## src/rtl/conv_sequencer_if.sv

```systemverilog
// Image-RAM read port and result handshake shared by conv_sequencer (master)
// and the RAM/result consumer (slave).
interface conv_sequencer_if #(
    parameter int DATA_WIDTH = 16,
    parameter int ADDR_SIZE  = 4,
    parameter int EXP_SIZE   = 5,
    parameter int MANT_SIZE  = 10
);
    logic                   img_rd_en;
    logic [2*ADDR_SIZE-1:0] img_addr;
    logic [DATA_WIDTH-1:0]  img_rd_data;
    logic                   res_valid;
    logic                   res_ready;
    logic [EXP_SIZE:0]      res_exp;
    logic [2*MANT_SIZE:0]   res_sum;
    logic [ADDR_SIZE-1:0]   res_row;
    logic [ADDR_SIZE-1:0]   res_col;
    logic                   res_last;

    modport master (
        output img_rd_en, img_addr,
        input  img_rd_data,
        output res_valid, res_exp, res_sum, res_row, res_col, res_last,
        input  res_ready
    );

    modport slave (
        input  img_rd_en, img_addr,
        output img_rd_data,
        input  res_valid, res_exp, res_sum, res_row, res_col, res_last,
        output res_ready
    );
endinterface

```

## src/rtl/conv_sequencer.sv

```systemverilog
// Frame controller for the 3x3 BFP convolution: holds weights, walks a stride-1
// window over the image RAM with a sliding-column fetch, and registers results.
module conv_sequencer #(
    parameter int IMAGE_SIZE  = 16,
    parameter int KERNEL_SIZE = 3,
    parameter int EXP_SIZE    = 5,
    parameter int MANT_SIZE   = 10,
    parameter int DATA_WIDTH  = 16,
    parameter int ADDR_SIZE   = 4
) (
    input  logic                  clk,
    input  logic                  rst,
    input  logic                  start,
    output logic                  busy,
    output logic                  done,
    input  logic                  ker_wr_en,
    input  logic [3:0]            ker_wr_idx,
    input  logic [DATA_WIDTH-1:0] ker_wr_data,
    conv_sequencer_if.master      bus,
    output logic [DATA_WIDTH-1:0] ImgP1, ImgP2, ImgP3, ImgP4, ImgP5, ImgP6, ImgP7, ImgP8, ImgP9,
    output logic [DATA_WIDTH-1:0] KerW1, KerW2, KerW3, KerW4, KerW5, KerW6, KerW7, KerW8, KerW9,
    input  logic [EXP_SIZE:0]     cb_exp,
    input  logic [2*MANT_SIZE:0]  cb_sum
);
    localparam int                   N_WIN    = IMAGE_SIZE - KERNEL_SIZE + 1;
    localparam logic [ADDR_SIZE-1:0] LAST_IDX = ADDR_SIZE'(N_WIN - 1);

    localparam logic [2:0] S_IDLE  = 3'd0;
    localparam logic [2:0] S_FILL  = 3'd1;
    localparam logic [2:0] S_ISSUE = 3'd2;
    localparam logic [2:0] S_WAIT  = 3'd3;
    localparam logic [2:0] S_SHIFT = 3'd4;
    localparam logic [2:0] S_DONE  = 3'd5;

    typedef logic [DATA_WIDTH-1:0] word_t;

    logic [2:0]             state_q, state_d;
    logic [3:0]             cnt_q, cnt_d;
    logic [ADDR_SIZE-1:0]   r_q, r_d, c_q, c_d;
    word_t                  win_q [9];
    word_t                  win_d [9];
    word_t                  ker_q [9];
    word_t                  ker_d [9];
    word_t                  stage0_q, stage0_d, stage1_q, stage1_d;
    logic [2*ADDR_SIZE-1:0] addr_q, addr_d;
    logic                   done_q, done_d;
    logic                   res_valid_q, res_valid_d;
    logic [EXP_SIZE:0]      res_exp_q, res_exp_d;
    logic [2*MANT_SIZE:0]   res_sum_q, res_sum_d;
    logic [ADDR_SIZE-1:0]   res_row_q, res_row_d, res_col_q, res_col_d;
    logic                   res_last_q, res_last_d;

    logic                   rd_en;
    logic [ADDR_SIZE-1:0]   rd_row, rd_col;
    logic                   capture, res_hs;

    // Row/column offset of FILL step k inside the 3x3 window (row-major).
    function automatic logic [1:0] ofs_row(input logic [3:0] k);
        case (k)
            4'd0, 4'd1, 4'd2: ofs_row = 2'd0;
            4'd3, 4'd4, 4'd5: ofs_row = 2'd1;
            default:          ofs_row = 2'd2;
        endcase
    endfunction

    function automatic logic [1:0] ofs_col(input logic [3:0] k);
        case (k)
            4'd0, 4'd3, 4'd6: ofs_col = 2'd0;
            4'd1, 4'd4, 4'd7: ofs_col = 2'd1;
            default:          ofs_col = 2'd2;
        endcase
    endfunction

    assign capture = (state_q == S_WAIT) && (!res_valid_q || bus.res_ready);
    assign res_hs  = res_valid_q && bus.res_ready;

    always_comb begin
        // NOTE: every variable gets a default first so no path leaves one unassigned (no latches).
        state_d     = state_q;
        cnt_d       = cnt_q;
        r_d         = r_q;
        c_d         = c_q;
        win_d       = win_q;
        ker_d       = ker_q;
        stage0_d    = stage0_q;
        stage1_d    = stage1_q;
        addr_d      = addr_q;
        done_d      = 1'b0;
        res_valid_d = res_valid_q;
        res_exp_d   = res_exp_q;
        res_sum_d   = res_sum_q;
        res_row_d   = res_row_q;
        res_col_d   = res_col_q;
        res_last_d  = res_last_q;
        rd_en       = 1'b0;
        rd_row      = r_q;
        rd_col      = c_q;

        if (state_q == S_IDLE && ker_wr_en) begin
            for (int k = 0; k < 9; k++) begin
                if (ker_wr_idx == 4'(k)) ker_d[k] = ker_wr_data;
            end
        end

        case (state_q)
            S_IDLE: begin
                if (start) begin
                    state_d = S_FILL;
                    cnt_d   = 4'd0;
                    r_d     = '0;
                    c_d     = '0;
                end
            end
            S_FILL: begin
                if (cnt_q < 4'd9) begin
                    rd_en  = 1'b1;
                    rd_row = r_q + ADDR_SIZE'(ofs_row(cnt_q));
                    rd_col = c_q + ADDR_SIZE'(ofs_col(cnt_q));
                end
                // Read data lands one cycle after its strobe, hence slot cnt-1.
                for (int k = 0; k < 9; k++) begin
                    if (cnt_q == 4'(k + 1)) win_d[k] = bus.img_rd_data;
                end
                if (cnt_q == 4'd9) begin
                    state_d = S_ISSUE;
                    cnt_d   = 4'd0;
                end else begin
                    cnt_d = cnt_q + 4'd1;
                end
            end
            S_ISSUE: state_d = S_WAIT;
            S_WAIT: begin
                if (capture) begin
                    if (c_q < LAST_IDX) begin
                        c_d     = c_q + ADDR_SIZE'(1);
                        state_d = S_SHIFT;
                        cnt_d   = 4'd0;
                    end else if (r_q < LAST_IDX) begin
                        r_d     = r_q + ADDR_SIZE'(1);
                        c_d     = '0;
                        state_d = S_FILL;
                        cnt_d   = 4'd0;
                    end else begin
                        state_d = S_DONE;
                    end
                end
            end
            S_SHIFT: begin
                if (cnt_q < 4'd3) begin
                    rd_en  = 1'b1;
                    rd_row = r_q + ADDR_SIZE'(cnt_q);
                    rd_col = c_q + ADDR_SIZE'(2);
                end
                if (cnt_q == 4'd1) stage0_d = bus.img_rd_data;
                if (cnt_q == 4'd2) stage1_d = bus.img_rd_data;
                // The bottom pixel of the new column arrives in the shift cycle itself.
                if (cnt_q == 4'd3) begin
                    win_d[0] = win_q[1];
                    win_d[1] = win_q[2];
                    win_d[2] = stage0_q;
                    win_d[3] = win_q[4];
                    win_d[4] = win_q[5];
                    win_d[5] = stage1_q;
                    win_d[6] = win_q[7];
                    win_d[7] = win_q[8];
                    win_d[8] = bus.img_rd_data;
                    state_d  = S_ISSUE;
                    cnt_d    = 4'd0;
                end else begin
                    cnt_d = cnt_q + 4'd1;
                end
            end
            S_DONE: begin
                if (done_q) begin
                    state_d = S_IDLE;
                end else if (res_hs && res_last_q) begin
                    done_d = 1'b1;
                end
            end
            default: state_d = S_IDLE;
        endcase

        // A capture in the same cycle as a handshake reloads the slot.
        if (capture) begin
            res_valid_d = 1'b1;
            res_exp_d   = cb_exp;
            res_sum_d   = cb_sum;
            res_row_d   = r_q;
            res_col_d   = c_q;
            res_last_d  = (r_q == LAST_IDX) && (c_q == LAST_IDX);
        end else if (res_hs) begin
            res_valid_d = 1'b0;
        end

        if (rd_en) addr_d = {rd_row, rd_col};
    end

    always_ff @(posedge clk) begin
        if (!rst) begin
            state_q     <= S_IDLE;
            cnt_q       <= 4'd0;
            r_q         <= '0;
            c_q         <= '0;
            // NOTE: window and weight arrays are reset too, because they drive ports that must read 0 out of reset.
            for (int k = 0; k < 9; k++) begin
                win_q[k] <= '0;
                ker_q[k] <= '0;
            end
            stage0_q    <= '0;
            stage1_q    <= '0;
            addr_q      <= '0;
            done_q      <= 1'b0;
            res_valid_q <= 1'b0;
            res_exp_q   <= '0;
            res_sum_q   <= '0;
            res_row_q   <= '0;
            res_col_q   <= '0;
            res_last_q  <= 1'b0;
        end else begin
            // NOTE: non-blocking assignments so every flop samples pre-edge values.
            state_q     <= state_d;
            cnt_q       <= cnt_d;
            r_q         <= r_d;
            c_q         <= c_d;
            win_q       <= win_d;
            ker_q       <= ker_d;
            stage0_q    <= stage0_d;
            stage1_q    <= stage1_d;
            addr_q      <= addr_d;
            done_q      <= done_d;
            res_valid_q <= res_valid_d;
            res_exp_q   <= res_exp_d;
            res_sum_q   <= res_sum_d;
            res_row_q   <= res_row_d;
            res_col_q   <= res_col_d;
            res_last_q  <= res_last_d;
        end
    end

    assign busy          = (state_q != S_IDLE);
    assign done          = done_q;
    assign bus.img_rd_en = rd_en;
    assign bus.img_addr  = rd_en ? {rd_row, rd_col} : addr_q;
    assign bus.res_valid = res_valid_q;
    assign bus.res_exp   = res_exp_q;
    assign bus.res_sum   = res_sum_q;
    assign bus.res_row   = res_row_q;
    assign bus.res_col   = res_col_q;
    assign bus.res_last  = res_last_q;

    assign ImgP1 = win_q[0];
    assign ImgP2 = win_q[1];
    assign ImgP3 = win_q[2];
    assign ImgP4 = win_q[3];
    assign ImgP5 = win_q[4];
    assign ImgP6 = win_q[5];
    assign ImgP7 = win_q[6];
    assign ImgP8 = win_q[7];
    assign ImgP9 = win_q[8];
    assign KerW1 = ker_q[0];
    assign KerW2 = ker_q[1];
    assign KerW3 = ker_q[2];
    assign KerW4 = ker_q[3];
    assign KerW5 = ker_q[4];
    assign KerW6 = ker_q[5];
    assign KerW7 = ker_q[6];
    assign KerW8 = ker_q[7];
    assign KerW9 = ker_q[8];
endmodule

```

## src/flat_wrapper.sv

```systemverilog
// flat-port wrapper written by rule: the top's interface ports become plain ports
module conv_sequencer_flat 
#(
    parameter int IMAGE_SIZE  = 16,
    parameter int KERNEL_SIZE = 3,
    parameter int EXP_SIZE    = 5,
    parameter int MANT_SIZE   = 10,
    parameter int DATA_WIDTH  = 16,
    parameter int ADDR_SIZE   = 4
)
  (clk, rst, start, busy, done, ker_wr_en, ker_wr_idx, ker_wr_data, ImgP1, ImgP2, ImgP3, ImgP4, ImgP5, ImgP6, ImgP7, ImgP8, ImgP9, KerW1, KerW2, KerW3, KerW4, KerW5, KerW6, KerW7, KerW8, KerW9, cb_exp, cb_sum, bus_img_rd_en, bus_img_addr, bus_img_rd_data, bus_res_valid, bus_res_exp, bus_res_sum, bus_res_row, bus_res_col, bus_res_last, bus_res_ready);
  conv_sequencer_if #(.DATA_WIDTH(DATA_WIDTH), .ADDR_SIZE(ADDR_SIZE), .EXP_SIZE(EXP_SIZE), .MANT_SIZE(MANT_SIZE)) bus_i ();
  input  logic clk;
  input  logic rst;
  input  logic start;
  output logic busy;
  output logic done;
  input  logic ker_wr_en;
  input  logic [3:0] ker_wr_idx;
  input  logic [DATA_WIDTH-1:0] ker_wr_data;
  output logic [DATA_WIDTH-1:0] ImgP1;
  output logic [DATA_WIDTH-1:0] ImgP2;
  output logic [DATA_WIDTH-1:0] ImgP3;
  output logic [DATA_WIDTH-1:0] ImgP4;
  output logic [DATA_WIDTH-1:0] ImgP5;
  output logic [DATA_WIDTH-1:0] ImgP6;
  output logic [DATA_WIDTH-1:0] ImgP7;
  output logic [DATA_WIDTH-1:0] ImgP8;
  output logic [DATA_WIDTH-1:0] ImgP9;
  output logic [DATA_WIDTH-1:0] KerW1;
  output logic [DATA_WIDTH-1:0] KerW2;
  output logic [DATA_WIDTH-1:0] KerW3;
  output logic [DATA_WIDTH-1:0] KerW4;
  output logic [DATA_WIDTH-1:0] KerW5;
  output logic [DATA_WIDTH-1:0] KerW6;
  output logic [DATA_WIDTH-1:0] KerW7;
  output logic [DATA_WIDTH-1:0] KerW8;
  output logic [DATA_WIDTH-1:0] KerW9;
  input  logic [EXP_SIZE:0] cb_exp;
  input  logic [2*MANT_SIZE:0] cb_sum;
  output wire logic [$bits(bus_i.img_rd_en)-1:0] bus_img_rd_en;
  output wire logic [$bits(bus_i.img_addr)-1:0] bus_img_addr;
  input wire logic [$bits(bus_i.img_rd_data)-1:0] bus_img_rd_data;
  output wire logic [$bits(bus_i.res_valid)-1:0] bus_res_valid;
  output wire logic [$bits(bus_i.res_exp)-1:0] bus_res_exp;
  output wire logic [$bits(bus_i.res_sum)-1:0] bus_res_sum;
  output wire logic [$bits(bus_i.res_row)-1:0] bus_res_row;
  output wire logic [$bits(bus_i.res_col)-1:0] bus_res_col;
  output wire logic [$bits(bus_i.res_last)-1:0] bus_res_last;
  input wire logic [$bits(bus_i.res_ready)-1:0] bus_res_ready;
  assign bus_img_rd_en = bus_i.img_rd_en;
  assign bus_img_addr = bus_i.img_addr;
  assign bus_i.img_rd_data = bus_img_rd_data;
  assign bus_res_valid = bus_i.res_valid;
  assign bus_res_exp = bus_i.res_exp;
  assign bus_res_sum = bus_i.res_sum;
  assign bus_res_row = bus_i.res_row;
  assign bus_res_col = bus_i.res_col;
  assign bus_res_last = bus_i.res_last;
  assign bus_i.res_ready = bus_res_ready;
  conv_sequencer #(.IMAGE_SIZE(IMAGE_SIZE), .KERNEL_SIZE(KERNEL_SIZE), .EXP_SIZE(EXP_SIZE), .MANT_SIZE(MANT_SIZE), .DATA_WIDTH(DATA_WIDTH), .ADDR_SIZE(ADDR_SIZE)) u_core (.clk(clk), .rst(rst), .start(start), .busy(busy), .done(done), .ker_wr_en(ker_wr_en), .ker_wr_idx(ker_wr_idx), .ker_wr_data(ker_wr_data), .bus(bus_i), .ImgP1(ImgP1), .ImgP2(ImgP2), .ImgP3(ImgP3), .ImgP4(ImgP4), .ImgP5(ImgP5), .ImgP6(ImgP6), .ImgP7(ImgP7), .ImgP8(ImgP8), .ImgP9(ImgP9), .KerW1(KerW1), .KerW2(KerW2), .KerW3(KerW3), .KerW4(KerW4), .KerW5(KerW5), .KerW6(KerW6), .KerW7(KerW7), .KerW8(KerW8), .KerW9(KerW9), .cb_exp(cb_exp), .cb_sum(cb_sum));
endmodule
```

## config.mk

```make
export PLATFORM = ihp-sg13g2
export DESIGN_NAME = conv_sequencer_flat
export DESIGN_NICKNAME = d
export VERILOG_FILES = /design/src/rtl/conv_sequencer_if.sv /design/src/rtl/conv_sequencer.sv /design/src/flat_wrapper.sv
export SDC_FILE = /design/constraint.sdc
export NUM_CORES = 1
export LEC_CHECK = 0
export BUFFER_PORTS_ARGS = -buffer_cell sg13g2_buf_4
export CORE_AREA = 20 20 284 287
export DETAILED_ROUTE_END_ITERATION = 8
export DIE_AREA = 0 0 304 307
export PLACE_DENSITY_LB_ADDON = 0.05
export SETUP_SLACK_MARGIN = 0.1
export SLEW_MARGIN = 30
export SYNTH_ARGS = -nofsm -noshare
export SYNTH_HDL_FRONTEND = slang
export SYNTH_SLANG_ARGS = --single-unit
```

## constraint.sdc

```tcl
create_clock -name clk -period 1.45 [get_ports clk]
set_clock_uncertainty 0.1 [all_clocks]
set_input_delay 0.435 -clock clk [delete_from_list [all_inputs] [get_ports clk]]
set_output_delay 0.435 -clock clk [all_outputs]
set_load 0.02 [all_outputs]
```

==> results of run 1 <==
## area by class of cell
cell class                 count  area (sq um)
sequential                   381         18700
fill                        2869         16700
multi-input combinational   1369         14500
timing repair buffer         915         13400
tie                          381          2770
clock buffer                  58          2410
inverter                      40           230
## cell usage after synthesis
master    count  share of area [%]
nand3_1      20               0.53
a21o_1       10               0.37
a21oi_2       1              0.042
and3_1        3               0.11
a22oi_1       9               0.28
buf_4        31                1.3
a221oi_1     15               0.63
and4_1        3               0.13
nor4_1       12               0.38
xnor2_1       6               0.25
buf_2        83                2.2
nor2b_1     105                2.8
inv_4         1              0.032
nor2b_2       1              0.037
dfrbpq_1    381                 54
or3_1         2              0.074
a21oi_1     354                9.3
o21ai_1      97                2.6
nor3_2        2              0.095
nand2b_2      1              0.042
nor3_1       64                1.7
nor2_1       21               0.44
and2_1      139                3.7
buf_8         6               0.41
tiehi         1              0.021
nor4_2        1              0.063
nand4_1      10               0.32
buf_16        1               0.13
nand2_1     230                4.9
nand2_2       2              0.063
nand3b_1      2              0.074
or2_1        82                2.2
mux2_1      118                6.2
inv_2         2              0.042
inv_1        37               0.59
nand2b_1     58                1.5
buf_1       107                2.3
or4_1         1              0.042
## power groups by stage
stage	combinational [mW]	sequential, mW	clock, mW
after global placement	3.95	15.0	0
after detailed placement	4.01	15.0	0
final	5.23	14.9	8.37
after CTS	4.46	14.9	8.41
after global routing	5.59	14.9	8.79
after floorplan	2.32	15.0	0
## kinds of logic (layout without fill, tap and decap cells)
group	Yosys count	in the layout	share of synthesized area, %
xor+xnor	6	6	0.253
mux	118	118	6.22
buf+inv	268	1013	6.96
flops	381	381	54.3
simple gates	759	759	19.1
other cells	1	381	0.0211
compound gates	486	486	13.2
## per-stage QoR
| stage | util, % | power [mW] | hold WS [ps] |
|---|---|---|---|
| 2_1_floorplan | - | 17.3 | 183 |
| 3_3_place_gp | 66.5 | 18.9 | 175 |
| 3_5_place_dp | 66.5 | 19.0 | 179 |
| 4_1_cts | 71.1 | 27.7 | 130 |
| 5_1_grt | 75.6 | 29.3 | 116 |
| 6_report | 75.6 | 28.5 | 164 |
## worst max-delay path, stage by stage, from the launching register on
cell,delay [ps]
dfrbpq_2,200
buf_2,90
or3_1,190
nand3b_1,160
buf_2,110
buf_2,90
a21oi_1,70
mux2_1,130
nor2_2,60
buf_8,90
## per-layer routing
metal / routed length (um) / vias to the layer above / share of wire [%]
Metal2: 47300 / 8036 / 52
Metal3: 40600 / 477 / 44
Metal4: 3480 / 9 / 3.8
Metal1: - / 8906 / -
Metal5: 78 / - / 0.085
## what timing repair did
action,in CTS,in global routing
gates cloned,0,0
endpoints found under the setup margin,365,385
pin swaps,26,168
gates resized for setup,99,373
setup buffers,22,66
hold buffers,0,0
## final timing paths
kind / start / end / slack [ps]
max: u_core.cnt_q[1] / bus_img_addr[1] / -600
min: cb_sum[5] / u_core.bus.res_sum[5] / 160
max reg2reg: u_core.state_q[1] / u_core.KerW9[6] / -180
min reg2reg: u_core.done / u_core.done / 190
==> flow_summary.toml, run 1 <==
[power_and_ir_drop]
p_int_mw = 22.6
p_leak_nw = 1530
combPwrFrac_pct = 18.4
ir_worst_vdd_uv = 11200
switching_share_pct = 20.6
seqPwrFrac_pct = 52.2
p_per_area_nw_per_um2 = 548
p_switching_mw = 5.86
pwr-share-clk_pct = 29.4

[final_layout]
stdcell_count = 3144
area_growth_pct = 51.1
final_nets = 3213
drive_above_1_share_pct = 31.9
largest_reg_flops = 21
design_area_sq_um = 52000
diodes = 0
final_common_cell = "buf_4"
layout_common_cells = "buf_4 (445), tiehi (381), dfrbpq_1 (375)"

[drt]
dr.first_iter.drc_count = 1008
num_vias = 17428
wl_mm = 91.5
drt-pass1-iter-count = 5
wl_per_cell_um = 29.1
antenna_left = 0
drc = 0
vias_per_cell = 5.54

[global_routing]
grtUsageTotal_pct = 12.0
antenna_found_initial = 0
metal3_usage_pct = 19.6
top_usage_layer = "Metal2"
gr-usage-metal2_pct = 29.0
grt_pass1_wl_mm = 130
use_metal4_pct = 0.473
grt_max_degree = 9
grt_pass1_vias = 17407
grt-ovfl-total = 0

[placed_design]
hpwlAfterDp_mm = 70.6
dp_cells = 2998
place_ws_ps = -270
port_buffers = 403
dpl_cell_area_sq_um = 45700
place_congestion = 0.582

[floorplanning]
row_count = 69
io_pins = 404
nWellTaps = 0
die_w_um = 304
initial_core_util_pct = 50.0
core_sq_um = 68700
die_h_um = 307
design.die.area_sq_um = 93300

[logic_synthesis]
yosysSeqAreaShare_pct = 54.3
yosysWarningCount = 1
syn_area_per_cell_sq_um = 17.0
synth_area_sq_um = 34400
yosysUniqueCellTypes = 38
syn_inst = 2019
ys_ff_latch = 381

[timing]
period_share_pct = 142
final-setup-viol-count = 267
slew_viol_final = 0
rsz0062_at_grt = "yes"
hold_viol = 0
relSlewSlack_pct = 90.5
max_clock_freq_mhz = 487
post-route-min-period_ps = 2050
finalWorstSetupSlack_ps = -604
tightest_slew_ps = 238
drv_fanout = 0
setup_tns_ps = -27540

[clocking]
root_buffer = "buf_8"
cts_num_sinks = 381
cts_buffer_depth = 3
cts_inserted_buffers = 57
cts_tree = "built"
clk-insertion-delay-late_ps = 340
cts.clk_slew.worst_paths_ps = 30
h-tree-depth = 3

[outcome]
status = "finished with violations"
violations = "negative setup slack"

[worst_setup_path]
r2r_cells = 12
critPathLaunchType = "register"
criticalPathCategory = "reg2out"
required_ps = 920
worstPathMaxFanout = 6
arrival_ps = 1520
cp-end-kind = "output port"

[run]
drv_cap = 0

[hold_path]
worstHoldPathType = "in2reg"
hold_depth = 3
Note: power is estimated with default switching activity, not from simulation.
==> inputs of run 2 (changes only) <==
--- a/config.mk
+++ b/config.mk
@@ -6,9 +6,9 @@
 export NUM_CORES = 1
 export LEC_CHECK = 0
 export BUFFER_PORTS_ARGS = -buffer_cell sg13g2_buf_4
-export CORE_AREA = 20 20 284 287
+export CORE_AREA = 20 20 315 318
 export DETAILED_ROUTE_END_ITERATION = 8
-export DIE_AREA = 0 0 304 307
+export DIE_AREA = 0 0 335 338
 export PLACE_DENSITY_LB_ADDON = 0.05
 export SETUP_SLACK_MARGIN = 0.1
 export SLEW_MARGIN = 30
==> constraint.sdc (replaced) <==
create_clock -name clk -period 2.15 [get_ports clk]
set_clock_uncertainty 0.1 [all_clocks]
set_input_delay 0.645 -clock clk [delete_from_list [all_inputs] [get_ports clk]]
set_output_delay 0.645 -clock clk [all_outputs]
set_load 0.02 [all_outputs]
==> run 2 against run 1 <==
Net effect:
- worst setup slack better by 570 ps
- clock power decreased by 28%
- highest routed layer unchanged
- cell count fell by 5.8%
- count of clock-buffer cells in the layout unchanged
- utilization down 22 points
- total power decreased by 35%
- sequential share of layout area grew 4.4 points
- the flow still finishes with violations (negative setup slack)
- critical endpoint is now bus_img_addr[5]
- combinational power shrank 52%
==> flow_summary.toml, run 2 (synthesized netlist as in run 1, its figures left out) <==
[worst_setup_path]
critical_path.max_stage_delay_ps = 210
criticalPathCategory = "reg2out"
path_cells = "or3_1 > nand3b_1 > buf_2 > and2_1 > a221oi_1 > a22oi_1 > buf_4"
cpLargestDelayFamily = "simple AND/OR/NAND/NOR gates"
cp_slowest_cell = "dfrbpq_2"
r2r_cells = 10
r2r_start = "u_core.state_q[2]"
ff2ff_setup_slack_ps = 230
arrival_ps = 1440
cp.buffers_inverters = 2
r2r_end = "u_core.ImgP7[0]"
required_ps = 1400
cp-end-kind = "output port"
worstPathMaxFanout = 7
critPathLaunchType = "register"

[placed_design]
dp_cells = 2877
hpwlAfterDp_mm = 73.2
dpl_cell_area_sq_um = 43300
place_congestion = 0.571
place_ws_ps = 127
port_buffers = 403

[global_routing]
grtUsageTotal_pct = 10.2
grt_pass1_vias = 17168
top_usage_layer = "Metal2"
antenna_found_initial = 0
metal3_usage_pct = 17.5
grt_pass1_wl_mm = 132
gr-usage-metal2_pct = 23.9
grt_max_degree = 9
use_metal4_pct = 0.141
grt-ovfl-total = 0

[final_layout]
layout_common_cells = "buf_4 (416), tiehi (381), dfrbpq_1 (375)"
drive_above_1_share_pct = 19.1
multiInputGateArea_sq_um = 13400
largest_reg_flops = 21
stdcell_count = 2963
final_common_cell = "buf_4"
final_nets = 3032
design_area_sq_um = 46300
area_growth_pct = 34.7
fill_cells = 4963
ff_latch_area_sq_um = 18700
diodes = 0

[drt]
drt-metal2-wl_mm = 45.5
vias_per_cell = 5.49
drt-pass1-iter-count = 5
metal3_wirelength_mm = 42.8
wl_per_cell_um = 30.4
num_vias = 16277
drc = 0
wl_mm = 90.0
metal4_length_mm = 1.69
dr.first_iter.drc_count = 838
antenna_left = 0

[clocking]
cts_inserted_buffers = 57
root_buffer = "buf_16"
cts_tree = "built"
clk-insertion-delay-late_ps = 290
h-tree-depth = 3
cts_num_sinks = 381
cts_buffer_depth = 3
holdBufCountCts = 0
cts.clk_slew.worst_paths_ps = 30

[power_and_ir_drop]
p_leak_nw = 2820
ir_worst_vdd_uv = 10700
p_per_area_nw_per_um2 = 401
finalPower_mw = 18.6

[floorplanning]
die_h_um = 338
io_pins = 404
row_count = 78
design.die.area_sq_um = 113000
die_w_um = 335
initial_core_util_pct = 39.6
core_sq_um = 86900
nWellTaps = 0

[timing]
hold_viol = 0
finalWorstSetupSlack_ps = -36.8
final-setup-viol-count = 1
period_share_pct = 102
slew_viol_final = 0
tightest_slew_ps = 637
setup_tns_ps = -36.8
drv_fanout = 0
relSlewSlack_pct = 74.6
max_clock_freq_mhz = 457
rsz0062_at_grt = "yes"
post-route-min-period_ps = 2190

[hold_path]
worstHoldPathType = "reg2reg"
hp-start = "u_core.ImgP1[12]"
whs_endpoint = "u_core.ImgP1[12]"
hold_depth = 2

[outcome]
status = "finished with violations"
violations = "negative setup slack"

[run]
drv_cap = 0
## run 2: area by class of cell
type / instances / share of cell area, %
Inverter: 40 / 0.501
Clock buffer: 58 / 5.63
Multi-Input combinational cell: 1369 / 29.0
Timing Repair Buffer: 734 / 18.6
Tie cell: 381 / 5.97
Sequential cell: 381 / 40.3
## run 2: layer usage
layer	share of wire [%]	up-vias
Metal4	1.9	2
Metal1	-	8563
Metal3	48	264
Metal5	0.0078	-
Metal2	51	7448
## run 2: per-stage QoR
stage          hold slack [ps]  utilization, %
2_1_floorplan              183               -
3_5_place_dp               190            49.8
6_report                   192            53.3
3_3_place_gp               187            49.8
5_1_grt                    206            53.3
4_1_cts                    197            53.2
## run 2: how the worst max path moves through the flow
stage	startpoint	endpoint	slack, ps	depth (start not counted)
floorplan	u_core.cnt_q[1]	bus_img_addr[7]	280	8
global placement	u_core.cnt_q[1]	u_core.stage1_q[12]	150	9
detailed placement	u_core.cnt_q[1]	u_core.stage1_q[10]	130	9
CTS	u_core.cnt_q[2]	bus_img_addr[5]	-30	7
global route	u_core.cnt_q[0]	bus_img_addr[3]	-140	7
finish	u_core.cnt_q[2]	bus_img_addr[5]	-40	7
## run 2: worst register-to-register path: stages, from the launching register on
cell	delay (ps)
dfrbpq_1	220
nand2b_1	100
buf_2	120
buf_1	150
nor2_1	280
buf_4	240
buf_2	140
buf_1	150
a21oi_1	90
or2_1	110
a21oi_1	80
## run 2: what timing repair did
action / CTS / global route
endpoints found under the hold margin: 0 / 0
setup buffers: 20 / 8
pin swaps: 14 / 10
endpoints found under the setup margin: 8 / 21
resized for setup: 37 / 15
## run 2: where the power goes
part	total, mW	switching (mW)	internal [mW]
registers	10.0	0.110	9.93
logic	2.53	1.50	1.03
clock network	6.02	2.13	3.89
==> inputs of run 3 (changes only) <==
--- a/config.mk
+++ b/config.mk
@@ -6,9 +6,9 @@
 export NUM_CORES = 1
 export LEC_CHECK = 0
 export BUFFER_PORTS_ARGS = -buffer_cell sg13g2_buf_4
-export CORE_AREA = 20 20 315 318
+export CORE_AREA = 20 20 298 301
 export DETAILED_ROUTE_END_ITERATION = 8
-export DIE_AREA = 0 0 335 338
+export DIE_AREA = 0 0 318 321
 export PLACE_DENSITY_LB_ADDON = 0.05
 export SETUP_SLACK_MARGIN = 0.1
 export SLEW_MARGIN = 30
==> run 3 against run 2 <==
Net effect:
- sequential cell count stayed put
- sequential share of layout area rose by 0.062 points
- worst setup slack lost 17 ps
- critical endpoint unchanged
- largest cell class unchanged
- wire length decreased by 2.7%
- the run still ends with negative setup slack unresolved
==> flow_summary.toml, run 3 (synthesized netlist as in run 1, its figures left out) <==
[final_layout]
final_util_pct = 60.4
design_area_sq_um = 46300
final_nets = 3035
largest_reg_flops = 21
final_common_cell = "buf_4"
diodes = 0
layout_common_cells = "buf_4 (407), tiehi (381), dfrbpq_1 (373)"
drive_above_1_share_pct = 18.7
area_growth_pct = 34.5

[clocking]
cts.clk_slew.worst_paths_ps = 20
holdBufCountCts = 0
cts_buffer_depth = 3
cts_inserted_buffers = 57
clk-insertion-delay-late_ps = 280
cts_tree = "built"
cts_num_sinks = 381
h-tree-depth = 3
root_buffer = "buf_16"

[worst_setup_path]
r2r_start = "u_core.cnt_q[1]"
startpoint = "u_core.cnt_q[1]"
critPathLaunchType = "register"
cp-end-kind = "output port"
worstPathMaxFanout = 6
required_ps = 1400
arrival_ps = 1460
criticalPathCategory = "reg2out"

[placed_design]
place_congestion = 0.602
port_buffers = 403
place_ws_ps = 138
hpwlAfterDp_mm = 70.3
dpl_cell_area_sq_um = 43100

[drt]
drc = 0
antenna_left = 0
wl_mm = 87.6
num_vias = 16395
vias_per_cell = 5.53
wl_per_cell_um = 29.5
dr.first_iter.drc_count = 803
drt-pass1-iter-count = 5

[timing]
tightest_slew_ps = 406
finalWorstSetupSlack_ps = -53.4
hold-worst-slack_ps = 192
slew_viol_final = 0
relSlewSlack_pct = 83.8
post-route-min-period_ps = 2200
final-setup-viol-count = 5
max_clock_freq_mhz = 454
drv_fanout = 0
period_share_pct = 102
rsz0062_at_grt = "yes"
hold_viol = 0
setup_tns_ps = -188

[run]
drv_cap = 0

[outcome]
status = "finished with violations"
violations = "negative setup slack"

[power_and_ir_drop]
switching_share_pct = 20.1
p_leak_nw = 2210
p_int_mw = 14.9
combPwrFrac_pct = 13.9
p_switching_mw = 3.74
p_per_area_nw_per_um2 = 403
pwr-share-clk_pct = 32.3
seqPwrFrac_pct = 53.9
ir_worst_vdd_uv = 8030

[floorplanning]
design.die.area_sq_um = 102000
io_pins = 404
initial_core_util_pct = 44.9
core_sq_um = 76600
die_h_um = 321
die_w_um = 318
nWellTaps = 0
row_count = 73

[global_routing]
grtUsageTotal_pct = 10.9
antenna_found_initial = 0
grt-ovfl-total = 0
grt_pass1_vias = 17000
grt_max_degree = 9
grt_pass1_wl_mm = 129

[hold_path]
hp-start = "u_core.ImgP1[8]"
worstHoldPathType = "reg2reg"
-- run 3: changes by cell type in the layout (fill, tap and decap cells not counted), sizes merged --
| cell | delta |
|---|---|
| buf | +3 |
-- run 3: per-stage QoR --
stage,power [mW],std cells
6_report,18.6,2966
5_1_grt,19.1,2966
3_3_place_gp,12.4,2864
2_1_floorplan,11.6,2399
3_5_place_dp,12.4,2864
4_1_cts,18.5,2950
-- run 3: power groups by stage --
stage / clock [mW] / sequential (mW) / combinational (mW)
final: 6.01 / 10.0 / 2.59
after global routing: 6.30 / 10.0 / 2.80
after CTS: 6.05 / 10.0 / 2.42
after detailed placement: 0 / 10.1 / 2.30
after global placement: 0 / 10.1 / 2.29
after floorplan: 0 / 10.1 / 1.47
-- run 3: what timing repair did --
item	CTS	global route
setup buffers	28	16
gates resized for setup	35	27
endpoints found under the setup margin	9	8
pin swaps	16	15
endpoints found under the hold margin	0	0
-- run 3: cell type report --
| class | count | area (sq um) |
|---|---|---|
| inverter | 40 | 232 |
| timing repair buffer | 737 | 8540 |
| sequential | 381 | 18700 |
| clock buffer | 58 | 2610 |
| fill | 3970 | 30300 |
| multi-input combinational | 1369 | 13400 |
| tie | 381 | 2770 |
-- run 3: worst paths after layout --
path	endpoint	slack, ps	cells after the start
max	bus_img_addr[5]	-50	7
min	u_core.ImgP1[8]	190	2
max reg2reg	u_core.stage1_q[14]	210	15
min reg2reg	u_core.ImgP1[8]	190	2
-- run 3: worst max-delay path, cell delays in order (launching register included) --
cell      delay (ps)
dfrbpq_2         200
or3_1            180
nand3b_1         180
buf_2            120
a22oi_1           90
a221oi_1         110
a22oi_1          150
buf_4            150
-- run 3: routing by layer --
| layer | share of wire [%] | vias to the layer above | routed length (um) | track usage, % |
|---|---|---|---|---|
| Metal5 | 0.078 | - | 68 | 0 |
| Metal4 | 2.8 | 7 | 2470 | 0.213 |
| Metal3 | 47 | 334 | 41500 | 18.7 |
| Metal2 | 50 | 7500 | 43600 | 25.5 |
| Metal1 | - | 8554 | - | - |
